--- config.mk ---
export PLATFORM = asap7
export DESIGN_NAME = uart_rx_ctrl
export DESIGN_NICKNAME = d
export VERILOG_FILES = /design/src/rtl/uart_rx_ctrl.sv
export SDC_FILE = /design/constraint.sdc
export NUM_CORES = 1
export LEC_CHECK = 0
export ABC_AREA = 0
export BUFFER_PORTS_ARGS = -buffer_cell BUFx2_ASAP7_75t_R
export CORE_UTILIZATION = 60
export CORNER = BC
export CTS_CLUSTER_DIAMETER = 50
export DETAILED_ROUTE_END_ITERATION = 10
export PLACE_DENSITY = 0.81
export SETUP_SLACK_MARGIN = 30.0
export SLEW_MARGIN = 40
export SYNTH_ARGS = -nofsm -noshare
export SYNTH_HDL_FRONTEND = slang
export SYNTH_SLANG_ARGS = --single-unit
--- constraint.sdc ---
# times in ps, capacitances in fF
create_clock -name clk -period 280 [get_ports clk]
set_clock_uncertainty 20 [all_clocks]
set_input_delay 14 -clock clk [delete_from_list [all_inputs] [get_ports clk]]
set_output_delay 14 -clock clk [all_outputs]
set_load 0.5 [all_outputs]
--- src/rtl/uart_rx_ctrl.sv ---
// Receive-side sequencer for an oversampling UART: detects the start bit, drives the
// baud generator via byte_en/rx_done, majority-votes each bit and delivers 8N1 bytes.
module uart_rx_ctrl #(
    parameter int DATA_BITS      = 8,
    parameter int OVERSAMPLE     = 9,
    parameter int TIMEOUT_CYCLES = 65535
) (
    input  logic                 clk,
    input  logic                 rst,
    input  logic                 rx,
    input  logic                 bps_clk,
    output logic                 byte_en,
    output logic                 rx_done,
    output logic [DATA_BITS-1:0] data,
    output logic                 data_valid,
    output logic                 frame_err
);

    localparam int BIT_W = 3;
    localparam int WD_W  = $clog2(TIMEOUT_CYCLES + 1);
    localparam logic [3:0]      TICK_LAST = 4'(OVERSAMPLE - 1);
    localparam logic [BIT_W-1:0] BIT_LAST = BIT_W'(DATA_BITS - 1);
    localparam logic [WD_W-1:0]  WD_LAST  = WD_W'(TIMEOUT_CYCLES - 1);

    typedef enum logic [1:0] {IDLE, START, DATA, STOP} state_t;

    state_t               state_reg, state_next;
    logic                 rx_meta_reg, rx_sync_reg, rx_prev_reg;
    logic [3:0]           tick_cnt_reg, tick_cnt_next;
    logic [BIT_W-1:0]     bit_cnt_reg, bit_cnt_next;
    logic [1:0]           vote_cnt_reg, vote_cnt_next;
    logic [DATA_BITS-1:0] shift_data_reg, shift_data_next;
    logic [WD_W-1:0]      wd_cnt_reg, wd_cnt_next;
    logic [DATA_BITS-1:0] data_reg, data_next;
    logic                 byte_en_reg, byte_en_next;
    logic                 rx_done_reg, rx_done_next;
    logic                 data_valid_reg, data_valid_next;
    logic                 frame_err_reg, frame_err_next;

    logic       fall;
    logic       decide;
    logic       wrap;
    logic       timeout;
    logic [2:0] vote_sum;
    logic       majority;

    assign fall     = rx_prev_reg & ~rx_sync_reg;
    assign decide   = bps_clk && (tick_cnt_reg == 4'd5);
    assign wrap     = bps_clk && (tick_cnt_reg == TICK_LAST);
    assign timeout  = (state_reg != IDLE) && !bps_clk && (wd_cnt_reg == WD_LAST);
    // Ticks 3 and 4 are already accumulated; the tick-5 sample joins combinationally.
    assign vote_sum = {1'b0, vote_cnt_reg} + {2'b00, rx_sync_reg};
    assign majority = (vote_sum >= 3'd2);

    always_comb begin
        state_next      = state_reg;
        tick_cnt_next   = tick_cnt_reg;
        bit_cnt_next    = bit_cnt_reg;
        vote_cnt_next   = vote_cnt_reg;
        shift_data_next = shift_data_reg;
        wd_cnt_next     = '0;
        data_next       = data_reg;
        byte_en_next    = 1'b0;
        rx_done_next    = 1'b0;
        data_valid_next = 1'b0;
        frame_err_next  = 1'b0;

        if (state_reg != IDLE) begin
            wd_cnt_next = bps_clk ? '0 : wd_cnt_reg + 1'b1;
            if (bps_clk) begin
                tick_cnt_next = wrap ? 4'd0 : tick_cnt_reg + 4'd1;
                if (tick_cnt_reg == 4'd3 || tick_cnt_reg == 4'd4)
                    vote_cnt_next = vote_cnt_reg + {1'b0, rx_sync_reg};
                else if (decide)
                    vote_cnt_next = 2'd0;
            end
        end

        unique case (state_reg)
            IDLE: begin
                if (fall) begin
                    byte_en_next  = 1'b1;
                    tick_cnt_next = 4'd0;
                    bit_cnt_next  = '0;
                    vote_cnt_next = 2'd0;
                    state_next    = START;
                end
            end
            START: begin
                if (decide && majority) begin
                    rx_done_next = 1'b1;
                    state_next   = IDLE;
                end else if (wrap) begin
                    state_next = DATA;
                end
            end
            DATA: begin
                if (decide)
                    shift_data_next = {majority, shift_data_reg[DATA_BITS-1:1]};
                if (wrap) begin
                    if (bit_cnt_reg == BIT_LAST) begin
                        bit_cnt_next = '0;
                        state_next   = STOP;
                    end else begin
                        bit_cnt_next = bit_cnt_reg + 1'b1;
                    end
                end
            end
            STOP: begin
                // Decide mid stop bit so the next start edge can never be missed.
                if (decide) begin
                    rx_done_next = 1'b1;
                    state_next   = IDLE;
                    if (majority) begin
                        data_next       = shift_data_reg;
                        data_valid_next = 1'b1;
                    end else begin
                        frame_err_next = 1'b1;
                    end
                end
            end
            default: state_next = IDLE;
        endcase

        if (timeout) begin
            state_next      = IDLE;
            rx_done_next    = 1'b1;
            data_valid_next = 1'b0;
            frame_err_next  = 1'b0;
            data_next       = data_reg;
        end
    end

    always_ff @(posedge clk) begin
        if (rst) begin
            rx_meta_reg    <= 1'b1;
            rx_sync_reg    <= 1'b1;
            rx_prev_reg    <= 1'b1;
            state_reg      <= IDLE;
            tick_cnt_reg   <= 4'd0;
            bit_cnt_reg    <= '0;
            vote_cnt_reg   <= 2'd0;
            shift_data_reg <= '0;
            wd_cnt_reg     <= '0;
            data_reg       <= '0;
            byte_en_reg    <= 1'b0;
            rx_done_reg    <= 1'b0;
            data_valid_reg <= 1'b0;
            frame_err_reg  <= 1'b0;
        end else begin
            rx_meta_reg    <= rx;
            rx_sync_reg    <= rx_meta_reg;
            rx_prev_reg    <= rx_sync_reg;
            state_reg      <= state_next;
            tick_cnt_reg   <= tick_cnt_next;
            bit_cnt_reg    <= bit_cnt_next;
            vote_cnt_reg   <= vote_cnt_next;
            shift_data_reg <= shift_data_next;
            wd_cnt_reg     <= wd_cnt_next;
            data_reg       <= data_next;
            byte_en_reg    <= byte_en_next;
            rx_done_reg    <= rx_done_next;
            data_valid_reg <= data_valid_next;
            frame_err_reg  <= frame_err_next;
        end
    end

    assign byte_en    = byte_en_reg;
    assign rx_done    = rx_done_reg;
    assign data       = data_reg;
    assign data_valid = data_valid_reg;
    assign frame_err  = frame_err_reg;

endmodule
==> results of run 1 <==
-- kinds of logic (layout without fill, tap and decap cells) --
group,after synthesis,after routing
AND/OR/NAND/NOR,110,110
flip-flops,50,50
AO/OA/AOI/OAI,49,49
buffers and inverters,45,71
XOR/XNOR,5,5
-- path summary, 6_finish.rpt --
check / startpoint / endpoint / slack (ps) / cells after the start
worst max register to register: tick_cnt_reg[0]$_SDFF_PP0_ / data[6]$_SDFFE_PP0P_ / 53 / 4
worst min register to register: rx_meta_reg$_SDFF_PP1_ / rx_sync_reg$_SDFF_PP1_ / 13 / 1
worst max-delay path: tick_cnt_reg[0]$_SDFF_PP0_ / data[6]$_SDFFE_PP0P_ / 53 / 4
worst min-delay path: bps_clk / tick_cnt_reg[3]$_SDFF_PP0_ / 7 / 5
-- critical path: stages (launching register included) --
cell and delay [ps]:
DFFHQNx1_ASAP7_75t_R 58, INVx1_ASAP7_75t_R 18, AND5x1_ASAP7_75t_R 32, AND3x1_ASAP7_75t_R 53
OA211x2_ASAP7_75t_R 32
-- Yosys cell counts (all sizes together) --
library cell / number
DFFHQN: 50
INV: 34
NAND2: 25
AND3: 23
OA211: 20
AND2: 18
AO21: 14
OR3: 12
BUF: 11
OR4: 11
NOR2: 8
OA21: 7
OR2: 6
OAI21: 5
AND4: 4
XOR2: 4
AOI21: 2
OR5: 2
AND5: 1
AOI211: 1
XNOR2: 1
-- layout make-up --
class	instances	area, um^2
fillers	304	17.1
repair buffers	29	2.16
inverters	34	1.49
clock buffers	6	0.481
multi-input cells	164	16.1
flip-flops and latches	50	14.6
well taps	54	1.57
clock inverters	2	0.146
-- repair_timing --
item / CTS / global route
gates resized for setup: 0 / 0
hold buffers: 11 / 0
hold endpoints to repair: 12 / 0
-- routing by layer --
| metal | global-route usage (%) | vias up |
|---|---|---|
| M1 | - | 925 |
| M2 | 16.5 | 1136 |
| M3 | 14.3 | 76 |
| M4 | 2.65 | 12 |
| M5 | 2.09 | 0 |
| M6 | 0 | 0 |
| M7 | 0 | - |
-- per-stage QoR --
| step | total power (W) | std cells | cell area (um^2) | setup WS, ps | hold WS (ps) |
|---|---|---|---|---|---|
| after global placement | 0.000298 | 320 | 35.1 | 57.9 | 8.56 |
| after floorplan | 0.000296 | 259 | 33.0 | 47.1 | -1.45 |
| after CTS | 0.000417 | 339 | 36.5 | 53.5 | 4.59 |
| after detailed placement | 0.000298 | 320 | 35.1 | 53.9 | 8.67 |
| after global routing | 0.000424 | 339 | 36.5 | 46.5 | 5.42 |
| final | 0.000414 | 339 | 36.5 | 53.1 | 6.98 |
-- power by group --
| part | total (W) | internal (W) | switching, W |
|---|---|---|---|
| Combinational | 0.0000196 | 0.00000932 | 0.0000102 |
| Clock | 0.000124 | 0.0000372 | 0.0000865 |
| Sequential | 0.000271 | 0.000269 | 0.00000212 |
| Total | 0.000414 | 0.000316 | 0.0000989 |
==> flow_summary.ini, run 1 <==
[status]
status = finished clean

[synth]
synth_top_area_share_pct = 44.2
summed_instance_area_of_the_synthesized_netlist_um2 = 33.0
synth_compound_area_share_pct = 16.0
syn_area_per_cell_um2 = 0.127
synth_seq_cells = 50
mappedNetlistNets = 263
simple_gate_share_of_the_synthesized_area_pct = 30.3
synth_top_cell_by_area = DFFHQNx1_ASAP7_75t_R
synth.lib_cells_used.distinct = 23
yosysSeqAreaShare_pct = 44.2
post_synth_fa_ha_maj_area_fraction_pct = 0
post_synth_xor_area_fraction_pct = 2.43
main_combinational_cell_family_by_area_after_synthesis = simple AND/OR/NAND/NOR gates
ys_top_cells_by_area = DFFHQNx1_ASAP7_75t_R (44%), OA211x2_ASAP7_75t_R (7.1%), NAND2x1_ASAP7_75t_R (6.6%)
synthCells = 259
ys.warnings.count = 1

[sta]
fmaxAchievable_ghz = 4.41
worst_slew_margin_rel_pct = 71.2
slew_viol_final = 0
period_needed_ps = 227
rsz0062_at_grt = no
final.setup.tns_ps = 0
final_hold_viol_count = 0
finalSetupViolations = 0
finalCritPeriodShare_pct = 81.0
worst_slew_pin_slew_ps = 92.2

[layout]
flip_flop_count_of_the_largest_register_after_layout = 16
layout-area-overhead-vs-synth_pct = 10.6
post_route_cells_drive_above_1_share_pct = 32.6
mostFrequentLayoutCell = DFFHQNx1_ASAP7_75t_R
most-common-layout-cells = DFFHQNx1_ASAP7_75t_R (50), INVx1_ASAP7_75t_R (34), BUFx2_ASAP7_75t_R (31), NAND2x1_ASAP7_75t_R (25), AND3x1_ASAP7_75t_R (23)
post-route-util_pct = 68.1
num-nets-final = 288
diodes = 0

[floorplanning]
floorplan.initialDensity_pct = 61.6
die_w_um = 9.41
rows = 27
ioPinCount = 16
die_ar_um2 = 88.6
die-height_um = 9.41
design.core.area_um2 = 53.5

[route]
dr.pass1.iters = 4
routed_wirelength_um = 475
via_count = 2149
drtIter0Drc = 66
m4_wirelength_um = 35
highest-signal-layer = M5
post_drt_wl_per_cell_um = 1.40
vias_per_cell = 6.34
drt_drc_violations_left = 0
detail-route-antenna-nets = 0
m3_length_um = 235
drt-m2-wl_um = 194

[cts]
clock_tree.root_cell = BUFx2_ASAP7_75t_R
clk_transition_reported_paths_ps = 32
tritoncts_num_sinks = 50
cts-root-to-sink-buffers = 2
cts_buffers = 5
cts_h_tree_lvls = 2
insertion_delay_ps = 41
post_cts_setup_repair_buffer_count = 0
cts_tree = done

[placement]
gpl_congestion = 0.503
io_buffers = 15
hpwl_um = 346

[global_route]
grt_overflow_total = 0
grt_pass1_wl_um = 849
vias_in_the_first_global_route = 2056
grt_util_all_layers_pct = 7.32
pin_count_of_the_biggest_net_entering_global_routing = 21

[run]
drv_cap = 0

[pwr]
power_per_cell_area_mw_per_mm2 = 11400
ir_worst_vdd_uv = 3050
total_leakage_power_nw = 23.7

[worst_setup_path]
cp-end-kind = flop
required_ps = 294
worst-path-max-fanout = 15
critical_path_class = flop to flop
type_of_element_launching_the_critical_path = flop
arrival_ps = 241

[min_path]
timing.hold.worst.class = primary input to flop
Power figures use the tool's default switching activity.
==> inputs of run 2 (changes only) <==
--- a/config.mk
+++ b/config.mk
@@ -5,13 +5,13 @@
 export SDC_FILE = /design/constraint.sdc
 export NUM_CORES = 1
 export LEC_CHECK = 0
-export ABC_AREA = 0
+export ABC_AREA = 1
 export BUFFER_PORTS_ARGS = -buffer_cell BUFx2_ASAP7_75t_R
-export CORE_UTILIZATION = 60
+export CORE_UTILIZATION = 54
 export CORNER = BC
 export CTS_CLUSTER_DIAMETER = 50
 export DETAILED_ROUTE_END_ITERATION = 10
-export PLACE_DENSITY = 0.81
+export PLACE_DENSITY = 0.77
 export SETUP_SLACK_MARGIN = 30.0
 export SLEW_MARGIN = 40
 export SYNTH_ARGS = -nofsm -noshare
==> constraint.sdc (replaced) <==
# times in ps, capacitances in fF
create_clock -name clk -period 190 [get_ports clk]
set_clock_uncertainty 20 [all_clocks]
set_input_delay 9.5 -clock clk [delete_from_list [all_inputs] [get_ports clk]]
set_output_delay 9.5 -clock clk [all_outputs]
set_load 0.5 [all_outputs]
==> run 2 against run 1 <==
Compared with the run above: critical path depth up 2; first-iteration DRC count down 42%; clock-buffer cell count up 1; global-route usage up 0.53 points; total power up 75%; clock power up 130%; wire length up 35%; non-clock buffer count up 51; register-to-register slack worse by 48 ps; area after synthesis up 8.8%.
==> flow_summary.ini, run 2 <==
[placement]
gpl_congestion = 0.549
io_buffers = 15
place.detailed.instances = 373
placement.setup.worst_slack_ps = 1.15
place_area_um2 = 40.2
hpwl_um = 411

[synth]
synth_top_cell_by_area = DFFHQNx1_ASAP7_75t_R
postSynth.topFlopCell = DFFHQNx1_ASAP7_75t_R
synth_top_area_share_pct = 40.7
yosysSeqAreaShare_pct = 40.7
synthTopCellsByCount = DFFHQNx1_ASAP7_75t_R (50), INVx1_ASAP7_75t_R (50), NAND2x1_ASAP7_75t_R (34)
mappedNetlistNets = 290
ys_top_cells_by_area = DFFHQNx1_ASAP7_75t_R (41%), NAND2x1_ASAP7_75t_R (8.3%), AOI21x1_ASAP7_75t_R (7.2%)
synth_seq_cells = 50
summed_instance_area_of_the_synthesized_netlist_um2 = 35.9
synthCells = 286
ys.warnings.count = 1
ys_async_sr_fraction_pct = 0
syn_area_per_cell_um2 = 0.125
synth.lib_cells_used.distinct = 30

[sta]
timing.hold.ws_ps = 0.347
worst_slew_margin_rel_pct = 80.9
finalSetupViolations = 0
finalCritPeriodShare_pct = 97.4
worst_slew_pin_slew_ps = 61.0
final.setup.worst_slack_ps = 4.97
period_needed_ps = 185
final_hold_viol_count = 0
rsz0062_at_grt = yes
fmaxAchievable_ghz = 5.40
slew_viol_final = 0

[layout]
finalNonFillerCells = 430
flip_flop_count_of_the_largest_register_after_layout = 16
layout-area-overhead-vs-synth_pct = 30.2
num-nets-final = 375
layout.filler_cells = 309
post_route_cells_drive_above_1_share_pct = 44.9
diodes = 0
postLayoutCellArea_um2 = 46.7
mostFrequentLayoutCell = BUFx3_ASAP7_75t_R
most-common-layout-cells = BUFx3_ASAP7_75t_R (50), DFFHQNx1_ASAP7_75t_R (47), INVx1_ASAP7_75t_R (41), BUFx2_ASAP7_75t_R (30), NAND2x1_ASAP7_75t_R (29)

[worst_setup_path]
critical_path_class = flop to flop
type_of_element_launching_the_critical_path = flop
required_ps = 206
regToRegStartpoint = state_reg[0]$_SDFFE_PP0P_
ff2ff_path_depth = 6
arrival_ps = 201
worst_r2r_endpoint = state_reg[1]$_SDFFE_PP0P_
cp-end-kind = flop
worst-path-max-fanout = 5
setup.reg_to_reg.worst_slack_ps = 5

[cts]
clk_transition_reported_paths_ps = 35
cts-root-to-sink-buffers = 2
cts_buffers = 5
cts_h_tree_lvls = 2
insertion_delay_ps = 43
tritoncts_num_sinks = 50
cts_tree = done
clock_tree.root_cell = BUFx2_ASAP7_75t_R

[min_path]
timing.hold.worst.class = primary input to flop
min_delay_path_depth = 5
worst_hold_startpoint = rst
endpoint_with_the_worst_hold_slack = bit_cnt_reg[2]$_SDFFE_PP0P_

[route]
m3_length_um = 341
routed_wirelength_um = 641
m4_wirelength_um = 39
post_drt_wl_per_cell_um = 1.49
via_count = 2548
detail-route-antenna-nets = 0
vias_per_cell = 5.93
dr.pass1.iters = 3
drt-m2-wl_um = 246
drt_drc_violations_left = 0
drtIter0Drc = 38

[status]
status = finished clean

[global_route]
vias_in_the_first_global_route = 2509
grt_pass1_wl_mm = 1.06
grt_overflow_total = 0
grt_util_all_layers_pct = 7.85
pin_count_of_the_biggest_net_entering_global_routing = 17

[floorplanning]
design.core.area_um2 = 63.4
die-height_um = 10.1
die_ar_um2 = 103
floorplan.initialDensity_pct = 56.6
ioPinCount = 16
rows = 29
die_w_um = 10.1

[pwr]
total_leakage_power_nw = 34.3
ir_worst_vdd_uv = 7710
power.total_w = 0.000726
power_per_cell_area_mw_per_mm2 = 15600

[run]
drv_cap = 0
==> run 2: per-layer routing <==
layer / track usage, % / part of all wire [%] / vias to the layer above
M7: 0 / 0 / -
M2: 16.4 / 38 / 1369
M5: 2.20 / 2.2 / 0
M3: 17.0 / 53 / 88
M4: 2.31 / 6.1 / 14
M1: - / - / 1077
M6: 0 / 0 / 0
==> run 2: timing repair <==
item                                    4_1_cts  5_1_grt
endpoints found under the hold margin        45        0
gates cloned                                  2        1
pin swaps                                    38       29
setup buffers                                27        9
gates resized for setup                      19        8
hold buffers                                 10        0
endpoints found under the setup margin       44       46
==> run 2: kinds of logic (layout without fill, tap and decap cells) <==
family	after synthesis	count (layout)	share of synthesized area, %
flip-flops	50	50	40.7
buffers and inverters	62	145	8.90
AND/OR/NAND/NOR	104	107	28.7
XOR/XNOR	3	3	1.34
AO/OA/AOI/OAI	67	67	20.4
==> run 2: report_power, final <==
| group | internal [W] | switching, W |
|---|---|---|
| Sequential | 0.000397 | 0.00000151 |
| Combinational | 0.0000181 | 0.0000250 |
| Clock | 0.000147 | 0.000138 |
| Total | 0.000562 | 0.000164 |
==> run 2: layout make-up <==
| type | count | area (um^2) | share of cell area, % |
|---|---|---|---|
| Multi-Input combinational cell | 177 | 19.4 | 41.6 |
| Sequential cell | 50 | 14.6 | 31.3 |
| Timing Repair Buffer | 80 | 6.93 | 14.8 |
| Inverter | 57 | 2.90 | 6.21 |
| Tap cell | 58 | 1.69 | 3.62 |
| Clock buffer | 7 | 1.04 | 2.22 |
| Clock inverter | 1 | 0.102 | 0.219 |
==> run 2: worst max-delay path, cell delays in order (launching register included) <==
cell	delay, ps
DFFHQNx1_ASAP7_75t_R	52
BUFx3_ASAP7_75t_R	18
NOR2x1_ASAP7_75t_R	26
NAND2x2_ASAP7_75t_R	23
NAND3x2_ASAP7_75t_R	12
OA21x2_ASAP7_75t_R	19
NOR2x1_ASAP7_75t_R	7
==> run 2: through the flow <==
stage | setup TNS (ps) | utilization, %
2_1_floorplan | -29.8 | -
3_3_place_gp | 0 | 63.4
3_5_place_dp | 0 | 63.4
4_1_cts | 0 | 71.7
5_1_grt | -0.204 | 73.6
6_report | 0 | 73.6
==> run 2: how the worst max path moves through the flow <==
stage	startpoint	endpoint	slack [ps]	cells past startpoint
floorplan	tick_cnt_reg[0]$_SDFF_PP0_	data[3]$_SDFFE_PP0P_	-3	6
global route	tick_cnt_reg[0]$_SDFF_PP0_	shift_data_reg[4]$_SDFFE_PP0P_	-0.2	7
detailed placement	tick_cnt_reg[0]$_SDFF_PP0_	data[4]$_SDFFE_PP0P_	1	5
finish	state_reg[0]$_SDFFE_PP0P_	state_reg[1]$_SDFFE_PP0P_	5	6
global placement	tick_cnt_reg[2]$_SDFF_PP0_	data[4]$_SDFFE_PP0P_	3	5
CTS	tick_cnt_reg[3]$_SDFF_PP0_	state_reg[1]$_SDFFE_PP0P_	6	8
==> inputs of run 3 (changes only) <==
--- a/config.mk
+++ b/config.mk
@@ -6,12 +6,13 @@
 export NUM_CORES = 1
 export LEC_CHECK = 0
 export ABC_AREA = 1
-export BUFFER_PORTS_ARGS = -buffer_cell BUFx2_ASAP7_75t_R
-export CORE_UTILIZATION = 54
+export CORE_UTILIZATION = 56
 export CORNER = BC
 export CTS_CLUSTER_DIAMETER = 50
 export DETAILED_ROUTE_END_ITERATION = 10
+export DONT_BUFFER_PORTS = 1
 export PLACE_DENSITY = 0.77
+export RECOVER_POWER = 50
 export SETUP_SLACK_MARGIN = 30.0
 export SLEW_MARGIN = 40
 export SYNTH_ARGS = -nofsm -noshare
==> run 3 against run 2 <==
Compared with the run above: via count is 3.1% lower; sequential power hardly changed; utilization down 1.5 points; wire length is 9.0% lower; design area down 4.1%; combinational power about the same; hold slack better by 2.7 ps; total power decreased by 11%.
==> flow_summary.ini, run 3 (same netlist as run 2, synthesis figures left out) <==
[layout]
finalNonFillerCells = 407
diodes = 0
post_route_cells_drive_above_1_share_pct = 41.0
most-common-layout-cells = DFFHQNx1_ASAP7_75t_R (46), INVx1_ASAP7_75t_R (45), BUFx3_ASAP7_75t_R (38), NAND2x1_ASAP7_75t_R (28), AOI21x1_ASAP7_75t_R (22)
mostFrequentLayoutCell = DFFHQNx1_ASAP7_75t_R
layout-area-overhead-vs-synth_pct = 24.9
num-nets-final = 352
layout.filler_cells = 303
flip_flop_count_of_the_largest_register_after_layout = 16

[route]
detail-route-antenna-nets = 0
routed_wirelength_um = 583
drt_drc_violations_left = 0
vias_per_cell = 6.06
post_drt_wl_per_cell_um = 1.43
dr.pass1.iters = 3
drtIter0Drc = 55
via_count = 2468

[sta]
final_hold_viol_count = 0
period_needed_ps = 185
finalCritPeriodShare_pct = 97.4
fmaxAchievable_ghz = 5.40
slew_viol_final = 0
rsz0062_at_grt = yes
worst_slew_margin_rel_pct = 80.0
finalSetupViolations = 0
final.setup.worst_slack_ps = 4.93
worst_slew_pin_slew_ps = 64.0

[worst_setup_path]
critical-path-top-cell-by-count = NAND2x1_ASAP7_75t_R
critical_path_class = flop to flop
worstPathCellList = BUFx3 -> INVx2 -> OR4x1 -> NAND2x1 -> NAND2x1 -> OAI21x1 -> NAND2x1 -> NOR2x1
critical-path-top-delay-family = simple AND/OR/NAND/NOR gates
cp_slowest_cell = DFFHQNx1_ASAP7_75t_R
type_of_element_launching_the_critical_path = flop
cp_slowest_stage_delay_ps = 50
arrival_ps = 200
cp-end-kind = flop
worst-path-max-fanout = 3
required_ps = 205
buf_inv_on_cp = 2

[global_route]
grt_overflow_total = 0
grt_pass1_wl_um = 991
vias_in_the_first_global_route = 2343
grt_util_all_layers_pct = 7.59
pin_count_of_the_biggest_net_entering_global_routing = 19

[cts]
cts_tree = done
cts-root-to-sink-buffers = 2
tritoncts_num_sinks = 50
cts_h_tree_lvls = 2
clk_transition_reported_paths_ps = 39
cts_buffers = 5
insertion_delay_ps = 45
clock_tree.root_cell = BUFx2_ASAP7_75t_R

[status]
status = finished clean

[placement]
gpl_congestion = 0.526
io_buffers = 0
placement.setup.worst_slack_ps = -4.10
hpwl_um = 388
place.detailed.instances = 359

[floorplanning]
rows = 29
die_ar_um2 = 100
die_w_um = 10.0
floorplan.initialDensity_pct = 57.7
design.core.area_um2 = 62.2
ioPinCount = 16
die-height_um = 10.0

[pwr]
power_per_cell_area_mw_per_mm2 = 14500
total_leakage_power_nw = 31.5
ir_worst_vdd_uv = 4590

[run]
drv_cap = 0

[min_path]
timing.hold.worst.class = primary input to flop
-- run 3: cell types whose count changed in the layout (fill, tap and decap cells not counted), moves of 4 or more --
cell / previous run / this run
INVx2_ASAP7_75t_R: 9 / 5
BUFx3_ASAP7_75t_R: 50 / 38
BUFx2_ASAP7_75t_R: 30 / 20
INVx1_ASAP7_75t_R: 41 / 45
-- run 3: worst paths after layout --
path / startpoint / end / slack, ps / cells after the start
worst max-delay path: tick_cnt_reg[2]$_SDFF_PP0_ / vote_cnt_reg[0]$_SDFF_PP0_ / 5 / 8
worst min-delay path: rx / rx_meta_reg$_SDFF_PP1_ / 3 / 6
worst max register to register: tick_cnt_reg[2]$_SDFF_PP0_ / vote_cnt_reg[0]$_SDFF_PP0_ / 5 / 8
worst min register to register: rx_meta_reg$_SDFF_PP1_ / rx_sync_reg$_SDFF_PP1_ / 13 / 1
-- run 3: worst reg2reg max path, stage by stage, from the launching register on --
cell	delay, ps
DFFHQNx1_ASAP7_75t_R	50
BUFx3_ASAP7_75t_R	19
INVx2_ASAP7_75t_R	6
OR4x1_ASAP7_75t_R	24
NAND2x1_ASAP7_75t_R	13
NAND2x1_ASAP7_75t_R	14
OAI21x1_ASAP7_75t_R	13
NAND2x1_ASAP7_75t_R	8
NOR2x1_ASAP7_75t_R	8
-- run 3: routing by layer --
layer | wire length [um] | vias to the layer above | global-route usage [%]
M4 | 36 | 15 | 2.18
M5 | 13 | 0 | 2.10
M3 | 288 | 89 | 15.1
M1 | - | 1030 | -
M6 | 0 | 0 | 0
M7 | 0 | - | 0
M2 | 244 | 1334 | 17.4
-- run 3: what timing repair did --
item,in CTS,in global routing
resized for setup,25,6
gates cloned,2,0
pin swaps,29,39
endpoints found under the setup margin,44,44
hold buffers,14,0
endpoints found under the hold margin,50,0
setup buffers,19,5
-- run 3: area by class of cell --
| cell class | instances | area [um^2] | area share [%] |
|---|---|---|---|
| flip-flops and latches | 50 | 14.6 | 32.7 |
| clock buffers | 5 | 0.365 | 0.814 |
| repair buffers | 58 | 5.15 | 11.5 |
| clock inverters | 3 | 0.569 | 1.27 |
| multi-input cells | 176 | 19.6 | 43.6 |
| inverters | 57 | 2.84 | 6.35 |
| well taps | 58 | 1.69 | 3.77 |
-- run 3: stage by stage --
step	area (um^2)	total power (W)	hold slack (ps)	util, %	TNS [ps]
2_1_floorplan	36.2	0.000439	-5.95	-	-29.8
3_3_place_gp	39.1	0.000440	-14.2	62.9	-2.73
3_5_place_dp	39.1	0.000440	-14.4	62.9	-11.7
4_1_cts	44.0	0.000650	1.98	70.8	0
5_1_grt	44.8	0.000664	1.61	72.1	-6.39
6_report	44.8	0.000650	3.01	72.1	0
-- run 3: power breakdown --
group	leakage, nW	internal (W)	switching (W)
Clock	0.513	0.0000549	0.000153
Combinational	22.7	0.0000185	0.0000245
Sequential	8.34	0.000397	0.00000156
